$ cat config.mk
export PLATFORM = ihp-sg13g2
export DESIGN_NAME = quickq_req_arbiter
export DESIGN_NICKNAME = d
export VERILOG_FILES = /design/src/rtl/quickq_req_arbiter.sv
export SDC_FILE = /design/constraint.sdc
export NUM_CORES = 1
export LEC_CHECK = 0
export BUFFER_PORTS_ARGS = -buffer_cell sg13g2_buf_4
export CORE_ASPECT_RATIO = 1.5
export CORE_UTILIZATION = 29
export DETAILED_ROUTE_END_ITERATION = 10
export SETUP_SLACK_MARGIN = 0.1
export SLEW_MARGIN = 10
export SYNTH_ARGS = -nofsm -noshare
export SYNTH_HDL_FRONTEND = slang
export SYNTH_SLANG_ARGS = --single-unit
$ cat constraint.sdc
create_clock -name clk -period 1.4 [get_ports clk]
set_clock_uncertainty 0.2 [all_clocks]
set_input_delay 0.07 -clock clk [delete_from_list [all_inputs] [get_ports clk]]
set_output_delay 0.07 -clock clk [all_outputs]
set_load 0.01 [all_outputs]
$ cat src/rtl/quickq_req_arbiter.sv
// Round-robin arbiter that lets N clients share one QuickQ controller.
// Exactly one queue operation is in flight at a time; every accepted request ends in one rsp_valid strobe.
module quickq_req_arbiter #(
    parameter int N   = 4,
    parameter int W   = 8,
    parameter int TMO = 255
) (
    input  logic           clk,
    input  logic           rst,
    input  logic [N-1:0]   req_valid,
    input  logic [N-1:0]   req_op,
    input  logic [N*W-1:0] req_data,
    output logic [N-1:0]   req_ready,
    output logic [N-1:0]   rsp_valid,
    output logic [W-1:0]   rsp_data,
    output logic           rsp_err,
    output logic           q_enq,
    output logic           q_deq,
    output logic [W-1:0]   q_din,
    input  logic           q_done,
    input  logic [W-1:0]   q_dout,
    input  logic           q_full,
    input  logic           q_empty,
    output logic [2:0]     dbg_state
);

    // Handshake: a client holds req_valid/req_op/req_data until it sees its
    // one-cycle req_ready strobe; completion is a one-cycle rsp_valid strobe.
    localparam int IW = $clog2(N);
    localparam int CW = $clog2(TMO + 1);

    typedef enum logic [2:0] {
        S_IDLE  = 3'd0,
        S_GRANT = 3'd1,
        S_ISSUE = 3'd2,
        S_WAIT  = 3'd3,
        S_RESP  = 3'd4
    } state_t;

    state_t          state, state_nxt;
    logic [IW-1:0]   rr_ptr;
    logic [IW-1:0]   win_idx;
    logic            win_op;
    logic [W-1:0]    din_r;
    logic [CW-1:0]   tmo_cnt;
    logic [CW-1:0]   cnt_inc;
    logic            tmo_hit;
    logic            err_flag;
    logic            reject;
    logic            arb_found;
    logic [IW-1:0]   arb_idx;
    logic [IW-1:0]   ptr_nxt;
    logic [IW:0]     sum;

    // Round-robin search starting at rr_ptr, wrapping from N-1 to 0.
    always_comb begin
        arb_found = 1'b0;
        arb_idx   = '0;
        sum       = '0;
        for (int k = 0; k < N; k++) begin
            sum = {1'b0, rr_ptr} + (IW+1)'(k);
            if (sum >= (IW+1)'(N))
                sum = sum - (IW+1)'(N);
            if (!arb_found && req_valid[sum[IW-1:0]]) begin
                arb_found = 1'b1;
                arb_idx   = sum[IW-1:0];
            end
        end
    end

    assign ptr_nxt = (arb_idx == IW'(N - 1)) ? '0 : arb_idx + 1'b1;
    assign reject  = win_op ? q_empty : q_full;
    // Counter saturates at TMO; the abort fires on the cycle it would reach TMO.
    assign cnt_inc = (tmo_cnt == CW'(TMO)) ? tmo_cnt : tmo_cnt + 1'b1;
    assign tmo_hit = (cnt_inc == CW'(TMO));

    always_ff @(posedge clk) begin
        if (rst)
            state <= S_IDLE;
        else
            state <= state_nxt;
    end

    always_comb begin
        state_nxt = state;
        case (state)
            S_IDLE:  if (arb_found) state_nxt = S_GRANT;
            S_GRANT: state_nxt = reject ? S_RESP : S_ISSUE;
            S_ISSUE: state_nxt = S_WAIT;
            S_WAIT:  if (q_done || tmo_hit) state_nxt = S_RESP;
            S_RESP:  state_nxt = S_IDLE;
            default: state_nxt = S_IDLE;
        endcase
    end

    always_ff @(posedge clk) begin
        if (rst) begin
            rr_ptr   <= '0;
            win_idx  <= '0;
            win_op   <= 1'b0;
            din_r    <= '0;
            tmo_cnt  <= '0;
            err_flag <= 1'b0;
            rsp_data <= '0;
        end else begin
            case (state)
                S_IDLE: begin
                    if (arb_found) begin
                        win_idx <= arb_idx;
                        win_op  <= req_op[arb_idx];
                        din_r   <= req_data[arb_idx*W +: W];
                        rr_ptr  <= ptr_nxt;
                    end
                end
                S_GRANT: begin
                    // Occupancy flags matter only here; later changes are ignored.
                    if (reject) begin
                        err_flag <= 1'b1;
                        rsp_data <= '0;
                    end else begin
                        err_flag <= 1'b0;
                    end
                end
                S_ISSUE: tmo_cnt <= '0;
                S_WAIT: begin
                    tmo_cnt <= cnt_inc;
                    if (q_done) begin
                        err_flag <= 1'b0;
                        rsp_data <= win_op ? q_dout : '0;
                    end else if (tmo_hit) begin
                        err_flag <= 1'b1;
                        rsp_data <= '0;
                    end
                end
                default: ;
            endcase
        end
    end

    always_comb begin
        req_ready = '0;
        rsp_valid = '0;
        q_enq     = 1'b0;
        q_deq     = 1'b0;
        rsp_err   = 1'b0;
        case (state)
            S_GRANT: req_ready[win_idx] = 1'b1;
            S_ISSUE: begin
                q_enq = ~win_op;
                q_deq = win_op;
            end
            S_RESP: begin
                rsp_valid[win_idx] = 1'b1;
                rsp_err            = err_flag;
            end
            default: ;
        endcase
    end

    assign q_din     = din_r;
    assign dbg_state = state;

endmodule

### After elaboration in Yosys (flattened, before gate mapping)

Index checks and enable logic that the tools add are counted.

| word-level totals | value |
|---|---|
| logic and storage cells | 102 |
| register bits after elaboration | 33 |
| output and inout bits | 30 |
| input port bits | 53 |

| cells by class | value |
|---|---|
| bitwise logic cells | 1 |
| reductions and logical operators | 15 |
| mux-type cells | 46 |
| magnitude comparators | 11 |
| equal/unequal tests | 11 |
| add/subtract/negate cells | 9 |
| shift operators | 1 |

Operator list:

| operator | number |
|---|---|
| $mux 8 | 5 |
| $pmux 8 s2 | 2 |
| $shiftx 32x6->8 | 1 |
| $lt 2x3->1 const B | 6 |
| $mux 2 | 9 |
| $mux 1 | 17 |
| $eq 8x8->1 const B | 2 |
| $pmux 3 s4 | 1 |
| $bmux 1 s2 | 5 |
| $ge 3x3->1 const B | 3 |
| $mux 3 | 3 |
| $add 8x1->8 const B | 1 |
| $mux 4 | 2 |
| $sub 2x1->2 const B | 4 |
| $add 2x2->3 const B | 2 |
| $eq 3x2->1 const B | 2 |
| $ne 2x2->1 const B | 3 |
| $reduce_and 2->1 | 3 |
| $logic_and 1x1->1 | 4 |
| $reduce_bool 2->1 | 2 |
| $add 2x1->3 const B | 1 |
| $eq 3x1->1 const B | 1 |
| $eq 3x3->1 const B | 1 |
| $ge 2x3->1 const B | 1 |
| 11 further kinds | 13 |

### Depth between registers and ports, before layout

Gate-level depths: netlist of run 1.

| depth | value |
|---|---|
| depth after elaboration | 16 |
| depth in mapped cells | 8 |
| mapped depth without buffers | 6 |

### Worst setup path before layout of run 1

Ideal clock, no wire load.

| path | value |
|---|---|
| path kind | register to register |
| start point | reg rr_ptr[1] |
| end point | reg win_op |
| library setup time | 0.126 ns |
| data arrival time | 1.130 ns |
| path buffers | 1 |
| setup slack | -0.056 ns |
| clock period less this slack | 1.456 ns |
| required time | 1.074 ns |
| stages on the path, launching flop included | 7 |
| path through | dfrbpq_1 -> mux2_1 -> a221oi_1 -> buf_8 -> mux2_1 -> a22oi_1 -> a21oi_1 |

| on the way | value |
|---|---|
| cells in the longest elaborated chain, start to end | 16 |
| elaborated cells on any way between the ends | 40 |
| classes of those cells | add/sub (7); order compare (4); mux (22); reduce/logical (7) |

Ends and longest elaborated chain:

| element | line | RTL |
|---|---|---|
| start, declared | 41 | `logic [IW-1:0] rr_ptr;` |
| start signal, assigned | 112 | `rr_ptr <= ptr_nxt;` |
| branches (longest 16 deep; another with $add 2x1->3) | n/a |  |
| end signal, assigned | 110 | `win_op <= req_op[arb_idx];` |
| end, declared | 43 | `logic win_op;` |

Several ways; the timed one is not identified. The select of a mux whose other input is x is not followed.
A chain may end at the register's enable or synchronous reset.

### Worst setup path after layout of run 1

| path | value |
|---|---|
| start point | reg rr_ptr[1] |
| end point | reg din_r[3] (netlist: q_din[3]) |

| on the way | value |
|---|---|
| cells in the longest elaborated chain, start to end | 15 |
| elaborated cells on any way between the ends | 39 |
| classes of those cells | add/sub (7); order compare (4); shift (1); mux (20); reduce/logical (7) |

Ends and longest elaborated chain:

| element | line | RTL |
|---|---|---|
| branches (longest 15 deep; another with $add 2x1->3) | n/a |  |
| end signal, assigned | 111 | `din_r <= req_data[arb_idx*W +: W];` |
| end, declared | 44 | `logic [W-1:0] din_r;` |

Several ways; the timed one is not identified. The select of a mux whose other input is x is not followed.

==> flow_summary.ini, run 1 <==
[outcome]
outcome = finished, violations left
violations = hold timing, setup timing

[setup_path]
startpoint_type = flip-flop
worstReg2RegStart = rr_ptr[1]$_SDFFE_PP0P_
rrSetupSlack_ps = -30
worstReg2RegEnd = q_din[3]$_SDFFE_PP0P_
worstSetupEndpointType = flip-flop
path_class = flip-flop to flip-flop
cp.arrival_ps = 1340
crit_required_ps = 1300
crit_start = rr_ptr[1]$_SDFFE_PP0P_
worstRegToRegCells = 6
worstSetupEndpoint = q_din[3]$_SDFFE_PP0P_
crit_fanout = 8

[timing]
hold_slack_ps = -22.0
setup_viol = 9
setup_ws_ps = -34.7
drv_fanout = 0
worstMarginPinSlew_ps = 460
relSlewSlack = 0.817
min_period_ps = 1430
slew_violations = 0
fin_setup_tns_ps = -196
fmax_mhz = 697
rsz0062_at_grt = true
final_hold_viol_count = 1
fin_crit_sh = 1.02

[die]
rows = 35
die_y_um = 172
n_tap_cell = 0
start_util = 0.300
core_area_um2 = 12000
dieArea_um2 = 21600
num_io_pins = 83
die_w_um = 126

[routing]
drc = 0
drt-initial-drc-count = 135
wirelength_um = 10000
wire_per_inst_um = 23.0
viasPerCell = 5.10
via_count = 2225
drtPass1Iterations = 4
postRouteAntennaNets = 0

[global_routing]
grt.busiest_layer = Metal2
metal2_usage = 0.184
grtUsagemetal4 = 0.00199
use_metal3 = 0.0907
grt_max_degree = 9
grt_first_pass_wirelength_um = 15500
antenna_found_initial = 0
grt_pass1_vias = 2311
grtUsageTotal = 0.0660
overflow = 0

[clock_tree]
cts_max_level = 3
ctsRootBufferMaster = buf_4
numCtsBuffers = 9
cts-hold-fix-buffers = 44
insertion_delay_ps = 220
cts_tree = done
clk_path_buf_depth = 2
numClockSinks = 33
clk_pin_slew_worst_paths_ps = 40

[yosys]
synthCells = 225
syn_area_um2 = 3600
synthTopCellsByArea = dfrbpq_1 45%, mux2_1 6.5%, nor2_1 6.0%
yosysTopAreaCell = dfrbpq_1
seq_area_frac_synth = 0.449
ys_seq_elements = 33
synth_top_area_frac = 0.449
yosys_warnings = 1
synth.avg_cell_area_um2 = 16.0
yosys.cell_types.count = 29

[finish]
post_route_cells_drive_above_1_share = 0.349
final_cell_mix = 90 x buf_4, 44 x dlygate4sd3_1, 33 x tiehi
antenna_cells = 0
final_common_cell = buf_4
nets = 484
area_growth_pct = 77.7
postLayoutCoreUtil = 0.534

[power]
power_frac_comb = 0.291
p_seq_frac = 0.529
internal_power_w = 0.00210
power.clock.fraction = 0.180
ir_worst_vdd_mv = 3.90
powerDensity_nw_per_um2 = 422
switchingPower_w = 0.000607
swShare = 0.224
leakagePower_nw = 406

[placed_design]
dp_hpwl_um = 7320
dp_slack_ps = -48.9
place.gp.congestion = 0.596
numPortBuffers = 82

[flow_run]
drv_cap = 0

[worst_hold_path]
hold_depth = 4
min_path_type = input pin to flip-flop
metrics by stage:
stage / total power [W] / hold WS, ps / area (um2) / std cells
after floorplan: 0.00181 / 27.5 / 3890 / 257
after global placement: 0.00205 / 17.2 / 5160 / 354
after detailed placement: 0.00207 / 22.7 / 5160 / 354
after CTS: 0.00267 / -36.2 / 6180 / 426
after global routing: 0.00284 / -20.4 / 6400 / 436
final: 0.00270 / -22.0 / 6400 / 436
cells by family (layout without fill, tap and decap cells):
| kind of cell | Yosys count | count (layout) | synth area share |
|---|---|---|---|
| buffers and inverters | 17 | 196 | 0.0403 |
| multiplexers | 21 | 21 | 0.110 |
| AO/OA/AOI/OAI | 54 | 54 | 0.152 |
| AND/OR/NAND/NOR | 98 | 98 | 0.244 |
| flip-flops | 33 | 33 | 0.449 |
| other | 1 | 33 | 0.00201 |
| XOR/XNOR | 1 | 1 | 0.00403 |
worst min path at each step:
stage	from	endpoint	slack, ps
final	req_data[27]	q_din[3]$_SDFFE_PP0P_	-20
after global routing	req_data[27]	q_din[3]$_SDFFE_PP0P_	-20
after CTS	req_data[27]	q_din[3]$_SDFFE_PP0P_	-40
after detailed placement	rst	err_flag$_SDFFE_PP0P_	20
after global placement	rst	err_flag$_SDFFE_PP0P_	20
after floorplan	q_dout[0]	rsp_data[0]$_SDFFE_PP0P_	30
critical path, stage by stage, from the launching register on:
cell and delay [ps]:
dfrbpq_2 200, mux2_1 160, a221oi_1 230, buf_4 200
mux2_2 190, a22oi_1 70, a21oi_1 70
routing by layer:
| metal | wire length, um | share of wire | vias to the layer above |
|---|---|---|---|
| Metal1 | - | - | 1206 |
| Metal2 | 5790 | 0.58 | 948 |
| Metal3 | 3780 | 0.38 | 71 |
| Metal4 | 441 | 0.044 | 0 |
| Metal5 | 0 | 0 | - |
registers in the layout, summed over array words and instances (netlist names):
name,count
dbg_state,3
err_flag,1
q_din,8
rr_ptr,2
rsp_data,8
tmo_cnt,8
win_idx,2
win_op,1
synth_stat cells, drive strengths merged:
library cell and instances:
dfrbpq 33, nor2 30, a21oi 22, mux2 21, o21ai 16, nor3 15, and2 14, nand2 14
buf 9, a21o 8, inv 8, a22oi 6, nand2b 6, nand3b 4, nor2b 4, nand3 3
nand4 3, a221oi 2, nor4 2, and3 1, and4 1, or2 1, tiehi 1, xnor2 1
power by group through the flow:
stage	clock network [W]	logic, W	registers (W)
2_1_floorplan	0	0.000360	0.00145
3_3_place_gp	0	0.000610	0.00144
3_5_place_dp	0	0.000620	0.00145
4_1_cts	0.000511	0.000734	0.00143
5_1_grt	0.000557	0.000846	0.00144
6_report	0.000487	0.000786	0.00143
final cells by class:
type / instances / area (um2)
Clock inverter: 7 / 38.1
Clock buffer: 9 / 131
Tie cell: 33 / 240
Timing Repair Buffer: 172 / 2380
Multi-Input combinational cell: 174 / 1940
Sequential cell: 33 / 1630
Fill cell: 677 / 5600
Inverter: 8 / 49.0
what timing repair did:
action / in CTS / in global routing
setup buffers: 12 / 10
pin swaps: 8 / 10
resized for setup: 8 / 29
endpoints found under the setup margin: 27 / 37
endpoints found under the hold margin: 26 / 1
Power figures use the tool's default switching activity.
==> inputs of run 2 (changes only) <==
GPL_TIMING_DRIVEN = 0   (was unset)
SETUP_SLACK_MARGIN = 0.4   (was 0.1)
==> run 2 against run 1 <==
- largest cell class unchanged
- combinational power up 31%
- the flow finishes with violations (setup timing)
- final area up 11%
- highest routed layer unchanged
- clock power up 3%
- die area unchanged
==> flow_summary.ini, run 2 (synthesis gave the netlist of run 1 again) <==
[placed_design]
dp_cells = 345
dp_hpwl_um = 7720
place.gp.congestion = 0.584
numPortBuffers = 81

[routing]
wl_metal3_um = 4470
wl_metal4_um = 803
drt-initial-drc-count = 123
via_count = 2409
wire_per_inst_um = 26.2
wirelength_um = 12100
drtPass1Iterations = 4
viasPerCell = 5.23
postRouteAntennaNets = 0
drc = 0
metal2_length_um = 6820

[setup_path]
worstReg2RegStart = rr_ptr[1]$_SDFFE_PP0P_
crit_path_cell_trace = mux2_1, a221oi_1, buf_2, buf_8, buf_16, mux2_1, a22oi_1, a21oi_1
critPathTopFamily = multiplexers
worstSetupEndpointType = flip-flop
cpPeakStageDelay_ps = 210
crit_start = rr_ptr[1]$_SDFFE_PP0P_
cpMostUsedCell = mux2_1
cp.arrival_ps = 1330
path_class = flip-flop to flip-flop
crit_required_ps = 1300
startpoint_type = flip-flop
crit_buf_inv = 3
crit_fanout = 8
cpMaxStageDelayCell = dfrbpq_2

[power]
swShare = 0.233
power.clock.fraction = 0.169
internal_power_w = 0.00228
leakagePower_nw = 382
ir_worst_vdd_mv = 5.50
power_frac_comb = 0.348
power_w = 0.00297
powerDensity_nw_per_um2 = 416
switchingPower_w = 0.000691
p_seq_frac = 0.483

[worst_hold_path]
worstHoldStart = rst
min_path_type = input pin to flip-flop

[timing]
fmax_mhz = 697
final_hold_viol_count = 0
relSlewSlack = 0.884
fin_crit_sh = 1.02
setup_ws_ps = -33.8
min_period_ps = 1430
drv_fanout = 0
rsz0062_at_grt = true
worstMarginPinSlew_ps = 291
slew_violations = 0
setup_viol = 7

[global_routing]
grt_pass1_vias = 2477
overflow = 0
grt_max_degree = 9
antenna_found_initial = 0
grt_first_pass_wirelength_um = 17300
grtUsageTotal = 0.0749

[die]
die_y_um = 172
n_tap_cell = 0
die_w_um = 126
dieArea_um2 = 21600
num_io_pins = 83
rows = 35
core_area_um2 = 12000
start_util = 0.300

[finish]
area_growth_pct = 98.1
post_route_cells_drive_above_1_share = 0.423
layoutNonFillerInstCount = 461
final_common_cell = buf_4
antenna_cells = 0
nets = 509
final_cell_mix = 87 x buf_4, 46 x dlygate4sd3_1, 33 x tiehi

[clock_tree]
numCtsBuffers = 9
clk_path_buf_depth = 2
cts_tree = done
numClockSinks = 33
clk_pin_slew_worst_paths_ps = 40
ctsRootBufferMaster = buf_4
insertion_delay_ps = 230
cts_max_level = 3

[outcome]
violations = setup timing
outcome = finished, violations left

[flow_run]
drv_cap = 0
[run 2: changes by cell type in the layout (fill, tap and decap cells not counted), moves of 2 or more]
cell           previous run  this run
buf_4                    90        87
a21oi_2                   2         8
nor2b_1                   4         2
nor3_2                    8        11
nor2b_2                   0         2
nor3_1                    7         4
buf_2                     7        12
nor2_1                   12         5
nor2_2                   18        25
a21oi_1                  20        14
dlygate4sd3_1            44        46
buf_16                    0         5
buf_8                     8        24
[run 2: metrics by stage]
step / instance area, um2 / setup TNS (ps) / setup slack, ps / utilization / hold slack [ps]
finish: 7140 / -156 / -33.8 / 0.595 / 29.5
global route: 7140 / -901 / -101 / 0.595 / 25.0
CTS: 6840 / -26.4 / -15.9 / 0.570 / -33.7
detailed placement: 5170 / -5960 / -442 / 0.431 / 97.5
global placement: 5120 / -1870 / -207 / 0.427 / 93.8
floorplan: 3950 / -202 / -38.0 / - / 27.5
[run 2: worst reg2reg max path, delay by kind of cell, from the launching register on]
family,cells,stage delay [ps]
AO/OA/AOI/OAI,3,270
flip-flops,1,210
multiplexers,2,320
buffers and inverters,3,310
[run 2: power groups by stage]
stage / Clock (W) / Combinational (W) / Sequential, W
2_1_floorplan: 0 / 0.000373 / 0.00145
3_3_place_gp: 0 / 0.000616 / 0.00145
3_5_place_dp: 0 / 0.000640 / 0.00145
4_1_cts: 0.000520 / 0.000956 / 0.00143
5_1_grt: 0.000561 / 0.00110 / 0.00144
6_report: 0.000502 / 0.00103 / 0.00143
[run 2: cell type report]
class | instances | area [um2]
clock buffers | 9 | 131
tie cells | 33 | 240
multi-input cells | 174 | 2040
inverters | 8 | 45.4
clock inverters | 7 | 38.1
fillers | 610 | 4860
plain buffers | 9 | 145
flip-flops and latches | 33 | 1630
repair buffers | 188 | 2870
[run 2: worst paths after layout]
check / endpoint / slack (ps) / depth (start not counted)
setup / recovery: win_op$_SDFFE_PP0P_ / -30 / 8
setup reg to reg: win_op$_SDFFE_PP0P_ / -30 / 8
hold reg to reg: tmo_cnt[4]$_SDFFE_PP0P_ / 110 / 2
hold / removal: rsp_data[5]$_SDFFE_PP0P_ / 30 / 4
[run 2: layer usage]
metal	track usage	part of all wire
Metal2	0.209	0.56
Metal3	0.0993	0.37
Metal4	0.00663	0.066
Metal5	0	0
[run 2: what timing repair did]
item | CTS | global route
setup buffers | 37 | 17
hold endpoints to repair | 22 | 3
pin swaps | 27 | 19
gates resized for setup | 65 | 22
hold buffers | 43 | 3
setup endpoints to repair | 44 | 45
==> inputs of run 3 (changes only) <==
--- a/config.mk
+++ b/config.mk
@@ -13,3 +13,2 @@
 export SETUP_SLACK_MARGIN = 0.4
-export SLEW_MARGIN = 10
 export SYNTH_ARGS = -nofsm -noshare
==> constraint.sdc (replaced) <==
create_clock -name clk -period 1.4 [get_ports clk]
set_clock_uncertainty 0.2 [all_clocks]
set_input_delay 0.21 -clock clk [delete_from_list [all_inputs] [get_ports clk]]
set_output_delay 0.21 -clock clk [all_outputs]
set_load 0.01 [all_outputs]
==> run 3 against run 2 <==
- the flow still finishes with violations (setup timing)
- global-route usage decreased by 0.79 points
- flip-flop and latch count unchanged
- highest routed layer unchanged
- core utilization decreased by 5.0 points
- worst setup slack improved by 13 ps
- sequential share of layout area increased by 2.1 points
- register-to-register slack about the same
- clock-buffer cell count unchanged
- total power decreased by 2.9%
- combinational power decreased by 8%
- first-iteration DRC count increased by 1.6%
==> flow_summary.ini, run 3 (synthesis gave the netlist of run 1 again) <==
[power]
powerDensity_nw_per_um2 = 441
switchingPower_w = 0.000665
power.clock.fraction = 0.173
swShare = 0.231
power_frac_comb = 0.330
p_seq_frac = 0.498
leakagePower_nw = 406
ir_worst_vdd_mv = 4.32
internal_power_w = 0.00222

[routing]
drc = 0
viasPerCell = 5.21
wire_per_inst_um = 24.5
metal2_length_um = 5950
wl_metal4_um = 354
wl_metal3_um = 4120
wirelength_um = 10400
drtPass1Iterations = 4
drt-initial-drc-count = 125
postRouteAntennaNets = 0
via_count = 2220

[global_routing]
antenna_found_initial = 0
grtUsageTotal = 0.0670
grt_first_pass_wirelength_um = 15600
grt_pass1_vias = 2276
overflow = 0
grt_max_degree = 9

[timing]
min_period_ps = 1420
fmax_mhz = 704
relSlewSlack = 0.899
setup_viol = 2
drv_fanout = 0
final_hold_viol_count = 0
fin_crit_sh = 1.01
rsz0062_at_grt = true
fin_setup_tns_ps = -39.7
slew_violations = 0
setup_ws_ps = -21.0
worstMarginPinSlew_ps = 254

[die]
dieArea_um2 = 21600
start_util = 0.300
die_w_um = 126
rows = 35
num_io_pins = 83
n_tap_cell = 0
die_y_um = 172
core_area_um2 = 12000

[worst_hold_path]
min_path_type = input pin to flip-flop
min_to = rsp_data[5]$_SDFFE_PP0P_
hold_depth = 3
worstHoldStart = q_dout[5]

[finish]
post_route_cells_drive_above_1_share = 0.460
final_common_cell = buf_4
antenna_cells = 0
fin_area_um2 = 6540
nets = 474
area_growth_pct = 81.5
final_cell_mix = 82 x buf_4, 43 x buf_1, 33 x tiehi

[setup_path]
rrSetupSlack_ps = -20
worstRegToRegCells = 8
cp.arrival_ps = 1320
worstSetupEndpointType = flip-flop
worstReg2RegStart = rr_ptr[1]$_SDFFE_PP0P_
worstReg2RegEnd = win_op$_SDFFE_PP0P_
crit_required_ps = 1300
path_class = flip-flop to flip-flop
crit_fanout = 8
startpoint_type = flip-flop

[placed_design]
dp_hpwl_um = 7670
dpl_cell_area_um2 = 5220
place.gp.congestion = 0.578
numPortBuffers = 81

[flow_run]
drv_cap = 0

[clock_tree]
clk_pin_slew_worst_paths_ps = 40
cts_tree = done
ctsRootBufferMaster = buf_4
numClockSinks = 33
numCtsBuffers = 9
clk_path_buf_depth = 2
insertion_delay_ps = 230
cts_max_level = 3

[outcome]
outcome = finished, violations left
violations = setup timing
## run 3: critical path, stage by stage, from the launching register on
cell	delay (ps)
dfrbpq_2	210
mux2_1	160
a221oi_1	120
buf_2	130
buf_8	90
buf_16	70
mux2_1	160
a22oi_1	80
a21oi_1	70
## run 3: worst max-delay path by stage
| stage | from | to | cells past startpoint |
|---|---|---|---|
| 2_1_floorplan | rr_ptr[1]$_SDFFE_PP0P_ | win_op$_SDFFE_PP0P_ | 6 |
| 5_1_grt | rr_ptr[1]$_SDFFE_PP0P_ | win_op$_SDFFE_PP0P_ | 8 |
| 4_1_cts | rr_ptr[1]$_SDFFE_PP0P_ | win_op$_SDFFE_PP0P_ | 8 |
| 3_3_place_gp | req_valid[0] | q_din[6]$_SDFFE_PP0P_ | 7 |
| 3_5_place_dp | req_valid[2] | win_op$_SDFFE_PP0P_ | 8 |
| 6_report | rr_ptr[1]$_SDFFE_PP0P_ | win_op$_SDFFE_PP0P_ | 8 |
## run 3: through the flow
step	worst slack [ps]	hold WS (ps)	cells	util	total power, W
2_1_floorplan	-38.0	83.3	257	-	0.00183
3_3_place_gp	-246	98.2	338	0.431	0.00207
3_5_place_dp	-422	105	345	0.435	0.00210
4_1_cts	-22.1	1.62	409	0.522	0.00283
5_1_grt	-115	2.23	426	0.545	0.00302
6_report	-21.0	11.6	426	0.545	0.00288
## run 3: final cells by class
type	instances	area, um2
buffer	9	149
sequential	33	1630
tie	33	240
inverter	8	49.0
timing repair buffer	153	2240
clock buffer	9	131
fill	664	5460
clock inverter	7	38.1
multi-input combinational	174	2060
## run 3: routing by layer
layer,part of all wire,GRT usage
Metal2,0.57,0.181
Metal3,0.40,0.0965
Metal4,0.034,0.00133
Metal5,0,0
## run 3: timing repair
item	in CTS	in global routing
pin swaps	38	14
resized for setup	64	20
setup buffers	46	16
setup endpoints to repair	45	47
hold buffers	2	1
hold endpoints to repair	2	1
## run 3: power groups by stage
stage               Clock, W  Sequential, W  Combinational, W
finish              0.000497        0.00143          0.000951
global route        0.000562        0.00144           0.00102
CTS                 0.000520        0.00143          0.000881
detailed placement         0        0.00146          0.000641
global placement           0        0.00146          0.000617
floorplan                  0        0.00145          0.000375
